### config.mk
export PLATFORM = ihp-sg13g2
export DESIGN_NAME = hazard_forward_ctrl
export DESIGN_NICKNAME = d
export VERILOG_FILES = /design/src/rtl/hazard_forward_ctrl.sv
export SDC_FILE = /design/constraint.sdc
export NUM_CORES = 1
export LEC_CHECK = 0
export ABC_AREA = 1
export BUFFER_PORTS_ARGS = -buffer_cell sg13g2_buf_4
export CAP_MARGIN = 40
export CORE_MARGIN = 30
export CORE_UTILIZATION = 44
export DETAILED_ROUTE_END_ITERATION = 10
export PLACE_DENSITY = 0.74
export SLEW_MARGIN = 20
export SYNTH_ARGS = -nofsm -noshare
export SYNTH_HDL_FRONTEND = slang
export SYNTH_SLANG_ARGS = --single-unit
### constraint.sdc
create_clock -name sys_clk -period 1.9 [get_ports sys_clk]
set_clock_uncertainty 0.15 [all_clocks]
set_input_delay 0.285 -clock sys_clk [delete_from_list [all_inputs] [get_ports sys_clk]]
set_output_delay 0.285 -clock sys_clk [all_outputs]
set_load 0.01 [all_outputs]
### src/rtl/hazard_forward_ctrl.sv
// Pipeline hazard, forwarding and branch-flush control for the Quinta RV32I core.
// A scoreboard of in-flight destination registers drives stall/bubble/kill and EX operand forwarding.
module hazard_forward_ctrl #(
    parameter int XLEN        = 32,
    parameter int NSLOTS      = 3,
    parameter int LOAD_READY  = 2,
    parameter int BRANCH_SLOT = 1
) (
    input  logic                       sys_clk,
    input  logic                       rst,
    input  logic                       start,
    input  logic                       id_valid,
    input  logic [4:0]                 id_rs1,
    input  logic [4:0]                 id_rs2,
    input  logic                       id_rs1_used,
    input  logic                       id_rs2_used,
    input  logic [4:0]                 id_rd,
    input  logic                       id_reg_write,
    input  logic                       id_is_load,
    input  logic                       stall_ext,
    input  logic                       branch_taken,
    input  logic [(NSLOTS-1)*XLEN-1:0] result_data,
    output logic                       advance,
    output logic                       stall_decode,
    output logic                       bubble_ex,
    output logic                       flush_front,
    output logic [NSLOTS-1:0]          kill_mask,
    output logic [2:0]                 fwd1_sel,
    output logic [2:0]                 fwd2_sel,
    output logic [XLEN-1:0]            fwd1_data,
    output logic [XLEN-1:0]            fwd2_data
);

    typedef struct packed {
        logic       valid;
        logic [4:0] rd;
        logic       reg_write;
        logic       is_load;
    } prod_t;

    // Producer fields travel down every slot; source fields matter only in slot 0 (EX).
    prod_t      sb [NSLOTS];
    logic [4:0] ex_rs1;
    logic [4:0] ex_rs2;
    logic       ex_rs1_used;
    logic       ex_rs2_used;
    logic       hazard;

    function automatic logic writes(prod_t e, logic [4:0] r);
        return e.valid && e.reg_write && (e.rd == r) && (r != 5'd0);
    endfunction

    function automatic int ready_slot(prod_t e);
        return e.is_load ? LOAD_READY : 1;
    endfunction

    always_comb begin
        hazard = 1'b0;
        for (int s = 0; s < NSLOTS; s++) begin
            if (id_valid && (s + 1 < ready_slot(sb[s])) &&
                ((id_rs1_used && writes(sb[s], id_rs1)) ||
                 (id_rs2_used && writes(sb[s], id_rs2))))
                hazard = 1'b1;
        end
    end

    // Youngest matching producer wins; if it is not yet ready the operand stays on the register file.
    always_comb begin
        logic found1;
        logic found2;
        found1    = 1'b0;
        found2    = 1'b0;
        fwd1_sel  = '0;
        fwd2_sel  = '0;
        fwd1_data = '0;
        fwd2_data = '0;
        for (int i = 1; i < NSLOTS; i++) begin
            if (!found1 && ex_rs1_used && writes(sb[i], ex_rs1)) begin
                found1 = 1'b1;
                if (i >= ready_slot(sb[i])) begin
                    fwd1_sel  = 3'(i);
                    fwd1_data = result_data[(i-1)*XLEN +: XLEN];
                end
            end
            if (!found2 && ex_rs2_used && writes(sb[i], ex_rs2)) begin
                found2 = 1'b1;
                if (i >= ready_slot(sb[i])) begin
                    fwd2_sel  = 3'(i);
                    fwd2_data = result_data[(i-1)*XLEN +: XLEN];
                end
            end
        end
        if (!start) begin
            fwd1_sel  = '0;
            fwd2_sel  = '0;
            fwd1_data = '0;
            fwd2_data = '0;
        end
    end

    always_comb begin
        advance      = 1'b0;
        stall_decode = 1'b0;
        bubble_ex    = 1'b0;
        flush_front  = 1'b0;
        kill_mask    = '0;
        if (start) begin
            if (branch_taken) begin
                advance     = 1'b1;
                flush_front = 1'b1;
                bubble_ex   = 1'b1;
                for (int i = 0; i < BRANCH_SLOT; i++) kill_mask[i] = 1'b1;
            end else if (stall_ext) begin
                stall_decode = 1'b1;
            end else if (hazard) begin
                advance      = 1'b1;
                stall_decode = 1'b1;
                bubble_ex    = 1'b1;
            end else begin
                advance = 1'b1;
            end
        end
    end

    always_ff @(posedge sys_clk) begin
        if (rst) begin
            // NOTE: every scoreboard entry is cleared on reset; a stale valid bit would stall or forward.
            for (int i = 0; i < NSLOTS; i++) sb[i] <= '0;
            ex_rs1      <= '0;
            ex_rs2      <= '0;
            ex_rs1_used <= 1'b0;
            ex_rs2_used <= 1'b0;
        end else if (advance) begin
            for (int i = 1; i < NSLOTS; i++) sb[i] <= kill_mask[i-1] ? '0 : sb[i-1];
            if (branch_taken || hazard) begin
                sb[0]       <= '0;
                ex_rs1      <= '0;
                ex_rs2      <= '0;
                ex_rs1_used <= 1'b0;
                ex_rs2_used <= 1'b0;
            end else begin
                sb[0]       <= '{valid: id_valid, rd: id_rd, reg_write: id_reg_write, is_load: id_is_load};
                ex_rs1      <= id_rs1;
                ex_rs2      <= id_rs2;
                ex_rs1_used <= id_valid && id_rs1_used;
                ex_rs2_used <= id_valid && id_rs2_used;
            end
        end
    end

endmodule

### ihp-sg13g2_excerpts/config.mk
# Some lines of ihp-sg13g2/config.mk
# The design's config.mk overrides what is set with ?=.
export DONT_USE_CELLS += \
sg13g2_lgcp_1 \
sg13g2_sighold \
sg13g2_slgcp_1 \
sg13g2_dfrbp_2
export IO_PLACER_V ?= Metal2
export IO_PLACER_H ?= Metal3
export CORE_MARGIN ?= 17.5
export PLACE_DENSITY ?= 0.65
export MIN_ROUTING_LAYER    ?= Metal2
export MAX_ROUTING_LAYER    ?= Metal5
### ihp-sg13g2_excerpts/tech.lef
# Some lines of ihp-sg13g2/lef/sg13g2_tech.lef
LAYER Metal1
  TYPE ROUTING ;
  DIRECTION HORIZONTAL ;
  PITCH 0.42 ;
  WIDTH 0.16 ;
END Metal1
LAYER Metal2
  TYPE ROUTING ;
  DIRECTION VERTICAL ;
  PITCH 0.48 ;
  WIDTH 0.20 ;
END Metal2
LAYER Metal3
  TYPE ROUTING ;
  DIRECTION HORIZONTAL ;
  PITCH 0.42 ;
  WIDTH 0.20 ;
END Metal3
LAYER Metal4
  TYPE ROUTING ;
  DIRECTION VERTICAL ;
  PITCH 0.48 ;
  WIDTH 0.20 ;
END Metal4
LAYER Metal5
  TYPE ROUTING ;
  DIRECTION HORIZONTAL ;
  PITCH 0.42 ;
  WIDTH 0.20 ;
END Metal5
# Some lines of ihp-sg13g2/lef/sg13g2_stdcell.lef
SITE CoreSite
  CLASS CORE ;
  SIZE 0.48 BY 3.78 ;
END CoreSite
### ihp-sg13g2_excerpts/setRC.tcl
# Some lines of ihp-sg13g2/setRC.tcl
# kohm/um and pF/um, for estimates until the routed wires are extracted.
set_layer_rc -layer Metal2 -resistance 2.53519E-03 -capacitance 1.69121E-04
set_layer_rc -layer Metal3 -resistance 1.54329E-03 -capacitance 1.82832E-04
set_layer_rc -layer Metal4 -resistance 6.31424E-04 -capacitance 1.66454E-04
set_layer_rc -layer Metal5 -resistance 6.84051E-04 -capacitance 8.57431E-05
set_wire_rc -signal -resistance 2.07259E-03 -capacitance 1.73072E-04
set_wire_rc -clock -resistance 2.48603E-03 -capacitance 1.44812E-04
### ihp-sg13g2_excerpts/cells.lib
/* An excerpt, not the whole library; the values are those that the flow read. It holds, for a
   selection of cell families, the type with the most instances after synthesis of the first run. It
   also covers part of the worst setup path after layout of the first run. Some of that path's arcs
   have their delay table, in full. Where several tables fit an arc's edges, the slowest sets its
   delay; tables that set no delay on this path are left out. Further tables are examples, with
   their first few index points only. Everything else is left out. */
/* ihp-sg13g2/lib/sg13g2_stdcell_typ_1p20V_25C.lib */
library (sg13g2_stdcell_typ_1p20V_25C) {
  delay_model : table_lookup;
  capacitive_load_unit (1,pf);
  leakage_power_unit : "1pW";
  time_unit : "1ns";
  voltage_unit : "1V";
  input_threshold_pct_fall : 50;
  input_threshold_pct_rise : 50;
  nom_temperature : 25;
  nom_voltage : 1.2;
  output_threshold_pct_fall : 50;
  output_threshold_pct_rise : 50;
  slew_lower_threshold_pct_fall : 20;
  slew_lower_threshold_pct_rise : 20;
  slew_upper_threshold_pct_fall : 80;
  slew_upper_threshold_pct_rise : 80;
  operating_conditions (sg13g2_stdcell_typ_1p20V_25C) {
    process : 1;
    temperature : 25;
    voltage : 1.2;
  }
  lu_table_template (TIMING_DELAY_7x7ds1) {
    variable_1 : input_net_transition;
    variable_2 : total_output_net_capacitance;
  }
  power_lut_template (passive_POWER_7x1ds1) {
    variable_1 : input_transition_time;
  }
  cell (sg13g2_a22oi_1) {
    area : 10.8486;
    pin (Y) {
      direction : "output";
      function : "!((A1*A2)+(B1*B2))";
      max_capacitance : 0.3;
      timing () {
        related_pin : "A1";
        timing_sense : negative_unate;
        timing_type : combinational;
        when : "(A2 * B1)";
        cell_rise (TIMING_DELAY_7x7ds1) {
          index_1 ("0.0186, 0.0966, 0.174, 0.3294, 0.6408, 1.263, 2.5074");
          index_2 ("0.001, 0.0234, 0.039, 0.0648, 0.108, 0.18, 0.3");
          values ( \
            "0.0540753, 0.18555, 0.275741, 0.42466, 0.673304, 1.08868, 1.77972", \
            "0.082028, 0.218856, 0.30942, 0.458536, 0.708053, 1.12288, 1.8149", \
            "0.0986505, 0.246579, 0.337953, 0.48735, 0.737021, 1.15301, 1.84438", \
            "0.11957, 0.295256, 0.392474, 0.545019, 0.79541, 1.21098, 1.90293", \
            "0.143134, 0.372397, 0.485575, 0.65223, 0.911946, 1.33081, 2.02332", \
            "0.166266, 0.481339, 0.623826, 0.822824, 1.11447, 1.55669, 2.25885", \
            "0.194289, 0.6241, 0.817698, 1.07641, 1.43095, 1.94219, 2.70033" \
          );
        }
      }
    }
    pin (A1) {
      direction : "input";
      capacitance : 0.00310361;
      rise_capacitance : 0.00308057;
      fall_capacitance : 0.00312665;
    }
    pin (A2) {
      direction : "input";
      capacitance : 0.00309569;
      rise_capacitance : 0.00314706;
      fall_capacitance : 0.00304433;
    }
    pin (B1) {
      direction : "input";
      capacitance : 0.00303787;
      rise_capacitance : 0.00317505;
      fall_capacitance : 0.0029007;
    }
    pin (B2) {
      direction : "input";
      capacitance : 0.00301539;
      rise_capacitance : 0.00307879;
      fall_capacitance : 0.002952;
    }
  }
  cell (sg13g2_dfrbpq_1) {
    area : 48.9888;
    cell_leakage_power : 510.516;
    pin (Q) {
      direction : "output";
      function : "IQ";
      max_capacitance : 0.3;
    }
    pin (CLK) {
      direction : "input";
      capacitance : 0.00276968;
      rise_capacitance : 0.00296935;
      fall_capacitance : 0.00253673;
      internal_power () {
        rise_power (passive_POWER_7x1ds1) {
          index_1 ("0.0186, 0.0966, 0.174");
          values ( \
            "0.0110468, 0.0106605, 0.0106869" \
          );
        }
      }
    }
    pin (D) {
      direction : "input";
      capacitance : 0.00141962;
      rise_capacitance : 0.00140953;
      fall_capacitance : 0.00142972;
    }
    pin (RESET_B) {
      direction : "input";
      capacitance : 0.00508666;
      rise_capacitance : 0.00509659;
      fall_capacitance : 0.00507838;
    }
    ff (IQ,IQN) {
      clear : "RESET_B'";
      clocked_on : "CLK";
      next_state : "D";
    }
  }
  cell (sg13g2_inv_1) {
    area : 5.4432;
    cell_leakage_power : 63.0032;
    pin (Y) {
      direction : "output";
      function : "!(A)";
      max_capacitance : 0.3;
    }
    pin (A) {
      direction : "input";
      capacitance : 0.00286745;
      rise_capacitance : 0.0029192;
      fall_capacitance : 0.00281571;
    }
  }
  cell (sg13g2_nand3_1) {
    area : 9.072;
    cell_leakage_power : 87.1848;
    pin (Y) {
      direction : "output";
      function : "!(A*B*C)";
      max_capacitance : 0.3;
    }
    pin (A) {
      direction : "input";
      capacitance : 0.00287977;
      rise_capacitance : 0.00291574;
      fall_capacitance : 0.0028438;
    }
    pin (B) {
      direction : "input";
      capacitance : 0.00300949;
      rise_capacitance : 0.00311491;
      fall_capacitance : 0.00290407;
    }
    pin (C) {
      direction : "input";
      capacitance : 0.00297917;
      rise_capacitance : 0.00310025;
      fall_capacitance : 0.00285809;
    }
  }
  cell (sg13g2_nand4_1) {
    area : 10.8864;
    pin (Y) {
      direction : "output";
      function : "!(A*B*C*D)";
      max_capacitance : 0.3;
      timing () {
        related_pin : "C";
        timing_sense : negative_unate;
        timing_type : combinational;
        cell_fall (TIMING_DELAY_7x7ds1) {
          index_1 ("0.0186, 0.0966, 0.174, 0.3294, 0.6408, 1.263, 2.5074");
          index_2 ("0.001, 0.0234, 0.039, 0.0648, 0.108, 0.18, 0.3");
          values ( \
            "0.0791897, 0.257114, 0.379621, 0.581898, 0.920276, 1.48483, 2.42468", \
            "0.10484, 0.287102, 0.410026, 0.612881, 0.951772, 1.51633, 2.45636", \
            "0.122763, 0.31317, 0.436788, 0.639716, 0.978718, 1.5433, 2.48382", \
            "0.149237, 0.359991, 0.487556, 0.692292, 1.03187, 1.59691, 2.53813", \
            "0.184844, 0.43981, 0.57861, 0.793643, 1.13878, 1.70466, 2.64554", \
            "0.231357, 0.56474, 0.728882, 0.968928, 1.3381, 1.91894, 2.86522", \
            "0.305536, 0.750595, 0.96008, 1.24848, 1.67121, 2.30329, 3.28792" \
          );
        }
      }
    }
    pin (A) {
      direction : "input";
      capacitance : 0.00287103;
      rise_capacitance : 0.00290247;
      fall_capacitance : 0.00283958;
    }
    pin (B) {
      direction : "input";
      capacitance : 0.00301034;
      rise_capacitance : 0.00310698;
      fall_capacitance : 0.00291369;
    }
    pin (C) {
      direction : "input";
      capacitance : 0.00302907;
      rise_capacitance : 0.00313842;
      fall_capacitance : 0.00291972;
    }
    pin (D) {
      direction : "input";
      capacitance : 0.00299934;
      rise_capacitance : 0.00312127;
      fall_capacitance : 0.00287742;
    }
  }
  cell (sg13g2_nor2b_2) {
    area : 12.7008;
    pin (Y) {
      direction : "output";
      function : "!(A+!B_N)";
      max_capacitance : 0.6;
      timing () {
        related_pin : "A";
        timing_sense : negative_unate;
        timing_type : combinational;
        cell_rise (TIMING_DELAY_7x7ds1) {
          index_1 ("0.0186, 0.0966, 0.174, 0.3294, 0.6408, 1.263, 2.5074");
          index_2 ("0.001, 0.0468, 0.078, 0.1296, 0.216, 0.36, 0.6");
          values ( \
            "0.0307219, 0.166918, 0.257092, 0.405377, 0.653767, 1.06762, 1.75655", \
            "0.0513053, 0.202243, 0.292557, 0.441398, 0.690123, 1.10406, 1.79484", \
            "0.0617032, 0.235822, 0.327424, 0.476224, 0.724669, 1.13937, 1.82792", \
            "0.0761514, 0.293664, 0.394833, 0.548381, 0.797729, 1.21153, 1.90119", \
            "0.0947806, 0.380969, 0.505954, 0.681406, 0.944173, 1.36145, 2.05083", \
            "0.118572, 0.500238, 0.662401, 0.883606, 1.19224, 1.64553, 2.34493", \
            "0.148311, 0.654464, 0.874507, 1.16672, 1.56439, 2.11179, 2.89584" \
          );
        }
      }
    }
    pin (A) {
      direction : "input";
      capacitance : 0.00567165;
      rise_capacitance : 0.00582798;
      fall_capacitance : 0.00551533;
    }
    pin (B_N) {
      direction : "input";
      capacitance : 0.00268047;
      rise_capacitance : 0.00272502;
      fall_capacitance : 0.00263592;
    }
  }
}
# Yosys cells after proc, flatten, opt, wreduce, memory -nomap -nowiden
# Memories as Yosys holds them, arrays and structs flattened.
# Index checks and enable logic that the tools add are counted.
dict set report op_classes {
  n_lt_le_gt_ge 5
  eq_ne 10
  n_mux 60
  bitwise_logic 4
  n_reduce_logical 53
}
# op count
set op_table {}
lappend op_table {{2-to-1 mux 32 bit} 9}
lappend op_table {{less-than comparator 3 x 32 -> 1 bit (first input constant)} 2}
lappend op_table {{== test 5 bit} 10}
lappend op_table {{logical AND 1 bit} 43}
lappend op_table {{2-to-1 mux 8 bit} 5}
lappend op_table {{2-to-1 mux 1 bit} 34}
lappend op_table {{2-to-1 mux 3 bit} 7}
lappend op_table {{nonzero test 5 bit} 4}
lappend op_table {{2-to-1 mux 5 bit} 2}
lappend op_table {{2-to-1 mux 2 bit} 3}
lappend op_table {{logical OR 1 bit} 4}
lappend op_table {{bitwise OR 1 bit} 4}
lappend op_table {{greater-or-equal comparator 1 x 2 -> 1 bit (first input constant)} 1}
lappend op_table {{greater-or-equal comparator 2 bit (first input constant)} 1}
lappend op_table {{zero test 1 bit} 2}
lappend op_table {{less-than comparator 1 x 2 -> 1 bit (first input constant)} 1}
dict set report totals {
  register_bits 12
  ramBits 24
  input_bits 89
  wordCells 137
  n_memories 1
}
# memory words width read_ports rd_ports_with_merged_regs wr line
set mem_list {}
lappend mem_list {sb 3 8 3 0 3 42} ;# prod_t sb [NSLOTS];

# Longest topological paths before layout
# Gate-level depths: netlist of the first run.
# An unclocked memory read counts as a cell.
dict set report logic_depth {
  depth_word 17
  depth_mapped 11
  ltp_nobuf 9
}

# Least setup slack after synthesis of the first run
# No wires, ideal clock.
dict set report synth_path {
  path_kind {in2out}
  start {input port start}
  end {output port fwd2_data[10]}
  t_arrival_ns 0.983
  slack_ns 0.482
  path_stages 6
  n_path_buf 1
  cell_sequence {nand3_1 -> nand3b_1 -> nor3_2 -> buf_8 -> nand3_1 -> nand2_1}
}
dict set report synth_via {
  elab_chain_cells 1
}
# element line
set synth_lines {}
lappend synth_lines {{start, declared} 11} ;# input logic start,
lappend synth_lines {{2-to-1 mux 32 bit} 93} ;# if (!start) begin
lappend synth_lines {{end, declared} 31} ;# output logic [XLEN-1:0] fwd2_data
# Every way passes these cells.

# Final worst setup path of the first run
dict set report layout_path {
  start {register ex_rs1[2]}
  end {output port fwd1_data[23]}
}
dict set report layout_via {
  elab_chain_cells 10
  word_cells_on_any_way 16
}
# element line
set layout_lines {}
lappend layout_lines {{start, declared} 43} ;# logic [4:0] ex_rs1;
lappend layout_lines {{start signal, assigned} 143} ;# ex_rs1 <= id_rs1;
lappend layout_lines {{== test 5 bit} 50} ;# return e.valid && e.reg_write && (e.rd == r) && (r != 5'd0);
lappend layout_lines {{logical AND 1 bit (2 in a row)} 50}
lappend layout_lines {{logical AND 1 bit} 78} ;# if (!found1 && ex_rs1_used && writes(sb[i], ex_rs1)) begin
lappend layout_lines {{2-to-1 mux 1 bit} 78}
lappend layout_lines {{zero test 1 bit} 78}
lappend layout_lines {{logical AND 1 bit (2 in a row)} 78}
lappend layout_lines {{2-to-1 mux 32 bit *} 78}
lappend layout_lines {{2-to-1 mux 32 bit *} 93}
lappend layout_lines {{end, declared} 30} ;# output logic [XLEN-1:0] fwd1_data,
# Every way passes the cells marked *; elsewhere a longest branch is shown, timed or not.

# The excerpt's cells in the synthesized netlist of the first run
# cell_type count total_area_um2
set synth_cells_by_type {}
lappend synth_cells_by_type {nand3_1 154 1397.1}
lappend synth_cells_by_type {dfrbpq_1 35 1714.6}
lappend synth_cells_by_type {inv_1 28 152.4}
lappend synth_cells_by_type {a22oi_1 6 65.1}
lappend synth_cells_by_type {nand4_1 2 21.8}
lappend synth_cells_by_type {{types not in the excerpt (26)} 272 2549.2}
lappend synth_cells_by_type {{all cells} 497 5900.2}

# Cell delays on the worst setup path of the routed design of the first run
# Extracted parasitics: loads include the wires, and delays are computed at the effective capacitance, not at the whole load.
dict set report layout_path_start {
  path_kind {reg2out}
  launch_clk_at_ns 0.2179
}
# cell_type pins edges wire_delay_in_ns input_slew_ns output_load_pF arc_delay_ns
set layout_path_arcs {}
lappend layout_path_arcs {dfrbpq_2 {CLK -> Q} {rise -> rise} 0.0000 0.0401 0.0262 0.2169}
lappend layout_path_arcs {inv_1 {A -> Y} {rise -> fall} 0.0007 0.0647 0.0170 0.0798}
lappend layout_path_arcs {a22oi_1 {A1 -> Y} {fall -> rise} 0.0002 0.0670 0.0095 0.1224}
lappend layout_path_arcs {nand4_1 {C -> Y} {rise -> fall} 0.0002 0.1167 0.0132 0.2094}
lappend layout_path_arcs {nor2b_2 {A -> Y} {fall -> rise} 0.0004 0.1775 0.0182 0.1277}
lappend layout_path_arcs {buf_2 {A -> X} {rise -> rise} 0.0001 0.1114 0.0402 0.1587}
lappend layout_path_arcs {nand3_1 {A -> Y} {rise -> fall} 0.0002 0.0920 0.0088 0.1187}
lappend layout_path_arcs {nand2_1 {A -> Y} {fall -> rise} 0.0001 0.1014 0.0069 0.0672}
lappend layout_path_arcs {buf_4 {A -> X} {rise -> rise} 0.0001 0.0517 0.0193 0.1035}
dict set report layout_capture {
  t_arrival_ns 1.4245
  required_ns 1.4650
  slack_ns 0.0405
}

==> results of run 1 <==
==> layer usage <==
layer	track usage	vias to the layer above
Metal1	-	2106
Metal2	0.2158	1896
Metal3	0.1338	155
Metal4	0.005318	2
Metal5	0	-
==> per-stage QoR <==
step | total power, mW | utilization | cells
after floorplan | 1.123 | - | 534
after global routing | 1.688 | 0.6771 | 733
final | 1.630 | 0.6771 | 733
after global placement | 1.258 | 0.6375 | 708
after detailed placement | 1.264 | 0.6375 | 708
after CTS | 1.622 | 0.6614 | 732
==> final cells by class <==
class                           count  area (um^2)
Fill cell                         716         4218
Multi-Input combinational cell    382         3362
Timing Repair Buffer              227         3072
Sequential cell                    35         1733
Tie cell                           39        283.0
Inverter                           36        237.7
Clock buffer                        9        130.6
Clock inverter                      5        27.22
==> sequential cells by signal, indices dropped and copies added, names as in the netlist <==
| signal | cells |
|---|---|
| sb | 23 |
| ex_rs1 | 5 |
| ex_rs2 | 5 |
| ex_rs1_used | 1 |
| ex_rs2_used | 1 |
==> worst max-delay path: cells and delay by family (launching register included) <==
kind,cells,cell delay [ns]
flops,1,0.22
compound gates,1,0.12
simple gates,4,0.53
buf+inv,3,0.34
==> how the worst min path moves through the flow <==
stage	endpoint	slack (ns)	depth (start not counted)
floorplan	sb[0][17]	0.12	2
global placement	sb[0][23]	0.14	2
detailed placement	sb[0][17]	0.14	2
CTS	sb[0][2]	0.06	3
global route	sb[0][2]	0.05	3
finish	sb[0][0]	0.08	3
==> synthesized netlist by cell type <==
| cell type | count |
|---|---|
| a21oi_1 | 4 |
| a221oi_1 | 1 |
| a22oi_1 | 6 |
| and2_1 | 2 |
| and3_1 | 1 |
| buf_1 | 7 |
| buf_2 | 8 |
| buf_4 | 14 |
| buf_8 | 13 |
| dfrbpq_1 | 35 |
| inv_1 | 28 |
| inv_2 | 4 |
| inv_4 | 4 |
| nand2_1 | 141 |
| nand2_2 | 3 |
| nand2b_1 | 2 |
| nand3_1 | 154 |
| nand3b_1 | 1 |
| nand4_1 | 2 |
| nor2_1 | 16 |
| nor2_2 | 4 |
| nor2b_1 | 4 |
| nor3_1 | 5 |
| nor3_2 | 1 |
| nor4_1 | 1 |
| nor4_2 | 1 |
| o21ai_1 | 20 |
| tiehi | 1 |
| tielo | 1 |
| xnor2_1 | 5 |
| xor2_1 | 8 |
==> timing repair <==
action / CTS / global route
hold buffers: 0 / 0
pin swaps: 3 / 9
resized for setup: 15 / 42
setup endpoints to repair: 47 / 66
setup buffers: 10 / 3
==> cell families after synthesis <==
logic type / Yosys count
buf+inv: 78
simple gates: 338
flops: 35
compound gates: 31
other cells: 2
xor+xnor: 13
==> where the power goes <==
group / internal (mW) / switching [mW]
clock: 0.181 / 0.180
combinational: 0.127 / 0.108
sequential: 1.02 / 0.0137
==> results_dict.tcl, run 1 <==
set metrics [dict create \
    grt_max_degree 9 \
    r2r-start "sb[0][4]" \
    syn_avg_cell_area_um2 11.87 \
    cts-root-buf "buf_4" \
    cts_tree "built" \
    dp_hpwl_um 17490 \
    place_area_um2 8328 \
    wl_metal4_um 917 \
    grt_overflow 0 \
    die_height_um 175.8 \
    setup_ws_ns 0.04049 \
    grtUsageTotal 0.08632 \
    yosysSeqAreaShare 0.2906 \
    cap_violations 0 \
    ys_seq_elements 35 \
    worst_slew_pin_slew_ns 0.3472 \
    clk_pin_slew_ns 0.04 \
    die_w_um 175.8 \
    clkLatencyLatePin_ns 0.22 \
    mostFrequentLayoutCells "173 x buf_4, 154 x nand3_1, 140 x nand2_1" \
    cp.arrival_ns 1.42 \
    cp-start-kind "register" \
    fin_nets 819 \
    cts.sinks 35 \
    fmax_mhz 537.8 \
    synth_area_leaders "dfrbpq_1 29%, nand3_1 24%, nand2_1 17%, buf_8 5.2%, buf_4 3.4%" \
    p_per_area_nw_per_um2 184.2 \
    synth_compound_area_frac 0.05039 \
    outcome "finished clean" \
    drtAntennaViolNets 0 \
    ff2ff_path_depth 10 \
    rsz0062_at_grt "true" \
    setup_violations 0 \
    synthMuxAreaShare 0 \
    synth.distinct_cells 31 \
    hold-worst-slack_ns 0.07666 \
    hp-start "id_is_load" \
    cp_slowest_cell "dfrbpq_2" \
    synth-simple-area-share 0.4791 \
    grt_pass1_vias 4116 \
    cts_inserted_buffers 9 \
    syn2layout_area_growth_pct 49.91 \
    io_pins 166 \
    gp_congestion 0.6234 \
    place_ws_ns 0.1116 \
    die_area_um2 30910 \
    viasPerCell 5.674 \
    max-vdd-ir-drop_mv 2.563 \
    antenna_found_initial 0 \
    period_needed_ns 1.860 \
    crit_path_end_kind "primary output" \
    drc_errors 0 \
    cp_cell_sequence "inv_1, a22oi_1, nand4_1, nor2b_2, buf_2, nand3_1, nand2_1, buf_4" \
    rrSetupSlack_ns 0.48 \
    crit_end "fwd1_data[23]" \
    initial_core_util 0.4517 \
    period_share 0.9787 \
    p_leak_nw 328.5 \
    syn-cell-area_um2 5900 \
    synth_top_cell_by_area "dfrbpq_1" \
    drive_gt1_frac 0.3302 \
    clk_path_buf_depth 2 \
    synth_xor_area_frac 0.03198 \
    worstHoldPathType "in2reg" \
    wl_metal2_um 10730 \
    grt_pass1_wl_um 30010 \
    finalMaxSlewViolations 0 \
    top_layer "Metal5" \
    synth_top_area_frac 0.2906 \
    synth_comb_area_leader "simple AND/OR/NAND/NOR gates" \
    drv_fanout 0 \
    wl_per_cell_um 28.25 \
    cp_max_fo 8 \
    layout_commonest_cell "buf_4" \
    critical_path_class "reg2out" \
    timing.rr.end "ex_rs2[4]" \
    max_stage_delay_ns 0.22 \
    tap_cells 0 \
    diodes 0 \
    port_buffers 161 \
    drt_iter0_markers 290 \
    syn_inst 497 \
    dr_total_vias 4159 \
    finalInstanceArea_um2 8845 \
    cp-startpoint "ex_rs1[2]" \
    wl_um 20710 \
    rows 30 \
    yosysWarnings 1 \
    cts_max_level 3 \
    final_hold_viol_count 0 \
    relSlewSlack 0.8615 \
    wl_metal3_um 9021 \
    first_pass_iters 4 \
    tns_ns 0 \
    worstPathRequired_ns 1.46 \
    core_um2 13060 \
]
No activity file was read; power rests on OpenSTA's default activity.
==> inputs of run 2 (changes only) <==
ABC_AREA = unset   (was 1)
CORE_UTILIZATION = 53   (was 44)
PLACE_DENSITY = 0.88   (was 0.74)
==> results_dict.tcl, run 2 <==
set metrics [dict create \
    synth_area_leaders "dfrbpq_1 31%, o21ai_1 9.4%, and3_1 7.3%, a21o_1 7.0%, nand3_1 6.0%" \
    drive_gt1_frac 0.3266 \
    largest_register_ffs 23 \
    dr_total_vias 4527 \
    synth_common_cells "58 x o21ai_1, 56 x inv_1, 37 x nand3_1, 36 x nand2_1, 35 x dfrbpq_1" \
    viasPerCell 6.570 \
    cts_inserted_buffers 9 \
    grt_busiest_layer "Metal2" \
    cp.arrival_ns 1.55 \
    holdBufCountCts 0 \
    hold-worst-slack_ns 0.08210 \
    diodes 0 \
    grt_overflow 0 \
    syn_avg_cell_area_um2 12.61 \
    drc_errors 0 \
    outcome "finished, violations left" \
    wl_um 23390 \
    fin_nets 775 \
    grt_pass1_vias 3859 \
    max-vdd-ir-drop_mv 3.356 \
    crit_path_end_kind "primary output" \
    fin_total_pwr_mw 1.639 \
    top_regs "sb x23, ex_rs1 x5, ex_rs2 x5" \
    tns_ns -0.7749 \
    top_register "sb" \
    synth_flop_cell "dfrbpq_1" \
    cp-start-kind "register" \
    gp_congestion 0.6550 \
    wl_per_cell_um 33.94 \
    multi_input_area_um2 3226 \
    fmax_mhz 504.0 \
    clk_path_buf_depth 2 \
    metal4_usage 0.002566 \
    worstHoldPathType "in2reg" \
    yosysWarnings 1 \
    p_leak_nw 188.1 \
    worstPathRequired_ns 1.46 \
    yosysMostFrequentCell "o21ai_1" \
    use_metal2 0.2234 \
    p_per_area_nw_per_um2 177.0 \
    period_needed_ns 1.984 \
    die_w_um 162.8 \
    fin_util 0.8873 \
    yosysSeqAreaShare 0.3063 \
    cts.sinks 35 \
    drt_iter0_markers 470 \
    initial_core_util 0.5364 \
    layout_commonest_cell "buf_4" \
    die_area_um2 26490 \
    final_hold_viol_count 0 \
    grt_max_degree 9 \
    ys_seq_elements 35 \
    period_share 1.044 \
    syn_inst 444 \
    setup_violations 42 \
    seq_area_um2 1744 \
    worst_slew_pin_slew_ns 0.3496 \
    syn-cell-area_um2 5597 \
    grtUsageTotal 0.09700 \
    n_fill_cell 310 \
    first_pass_iters 4 \
    cp_max_fo 4 \
    dp_hpwl_um 17080 \
    drtAntennaViolNets 0 \
    drv_fanout 0 \
    violations "setup timing" \
    io_pins 166 \
    syn2layout_area_growth_pct 65.41 \
    cap_violations 0 \
    rows 27 \
    port_buffers 161 \
    use_metal3 0.1679 \
    finalMaxSlewViolations 0 \
    cts-root-buf "buf_4" \
    synth.distinct_cells 27 \
    setup_ws_ns -0.08417 \
    relSlewSlack 0.8606 \
    die_height_um 162.8 \
    clkLatencyLatePin_ns 0.23 \
    rsz0062_at_grt "true" \
    place_ws_ns 0.02481 \
    tap_cells 0 \
    cts_tree "built" \
    synth_top_cell_by_area "dfrbpq_1" \
    clk_pin_slew_ns 0.04 \
    grt_pass1_wl_um 28270 \
    mostFrequentLayoutCells "150 x buf_4, 61 x inv_1, 58 x o21ai_1" \
    antenna_found_initial 0 \
    synth_top_area_frac 0.3063 \
    critical_path_class "reg2out" \
    core_um2 10430 \
    cts_max_level 3 \
]
run 2: cell type report:
class                   instances  share of cell area
clock buffers                   9             0.01411
clock inverters                 5            0.002939
inverters                      56             0.03292
multi-input cells             309              0.3484
flip-flops and latches         35              0.1883
tie cells                      39             0.03057
repair buffers                236              0.3827
run 2: final timing paths:
check	from	to	slack (ns)	depth (start not counted)
worst max-delay path	ex_rs1[2]	fwd1_data[16]	-0.08	8
worst min-delay path	id_rd[2]	sb[0][4]	0.08	3
worst max register to register	sb[0][6]	ex_rs1[1]	0.30	6
worst min register to register	sb[0][23]	sb[0][23]	0.16	2
run 2: logic make-up (layout without fill, tap and decap cells):
kind of cell | after synthesis | after routing | synth area share
xor+xnor | 26 | 26 | 0.06743
other cells | 2 | 39 | 0.002593
buf+inv | 98 | 306 | 0.1203
compound gates | 106 | 106 | 0.1944
simple gates | 177 | 177 | 0.3089
flops | 35 | 35 | 0.3063
run 2: power breakdown:
part	total [mW]	switching (mW)	internal, mW
Sequential	1.02	0.00942	1.01
Clock	0.363	0.182	0.181
Combinational	0.254	0.122	0.131
Total	1.64	0.313	1.33
run 2: routing by layer:
layer	vias to the layer above	wire length (um)
Metal1	1990	-
Metal2	2162	10590
Metal3	353	10680
Metal4	22	1967
Metal5	-	146
run 2: worst max-delay path, stage by stage (launching register included):
cell	delay (ns)
dfrbpq_2	0.22
xor2_1	0.12
nor4_2	0.18
nand4_1	0.13
or2_2	0.21
buf_4	0.10
buf_2	0.09
o21ai_1	0.13
buf_4	0.14
run 2: stage by stage:
step | cells | area, um^2
finish | 689 | 9259
global route | 689 | 9259
CTS | 676 | 8624
detailed placement | 655 | 8279
global placement | 654 | 8272
floorplan | 481 | 5866
run 2: repair_timing:
item / CTS / global route
endpoints found under the setup margin: 63 / 63
resized for setup: 34 / 63
setup buffers: 7 / 13
pin swaps: 6 / 61
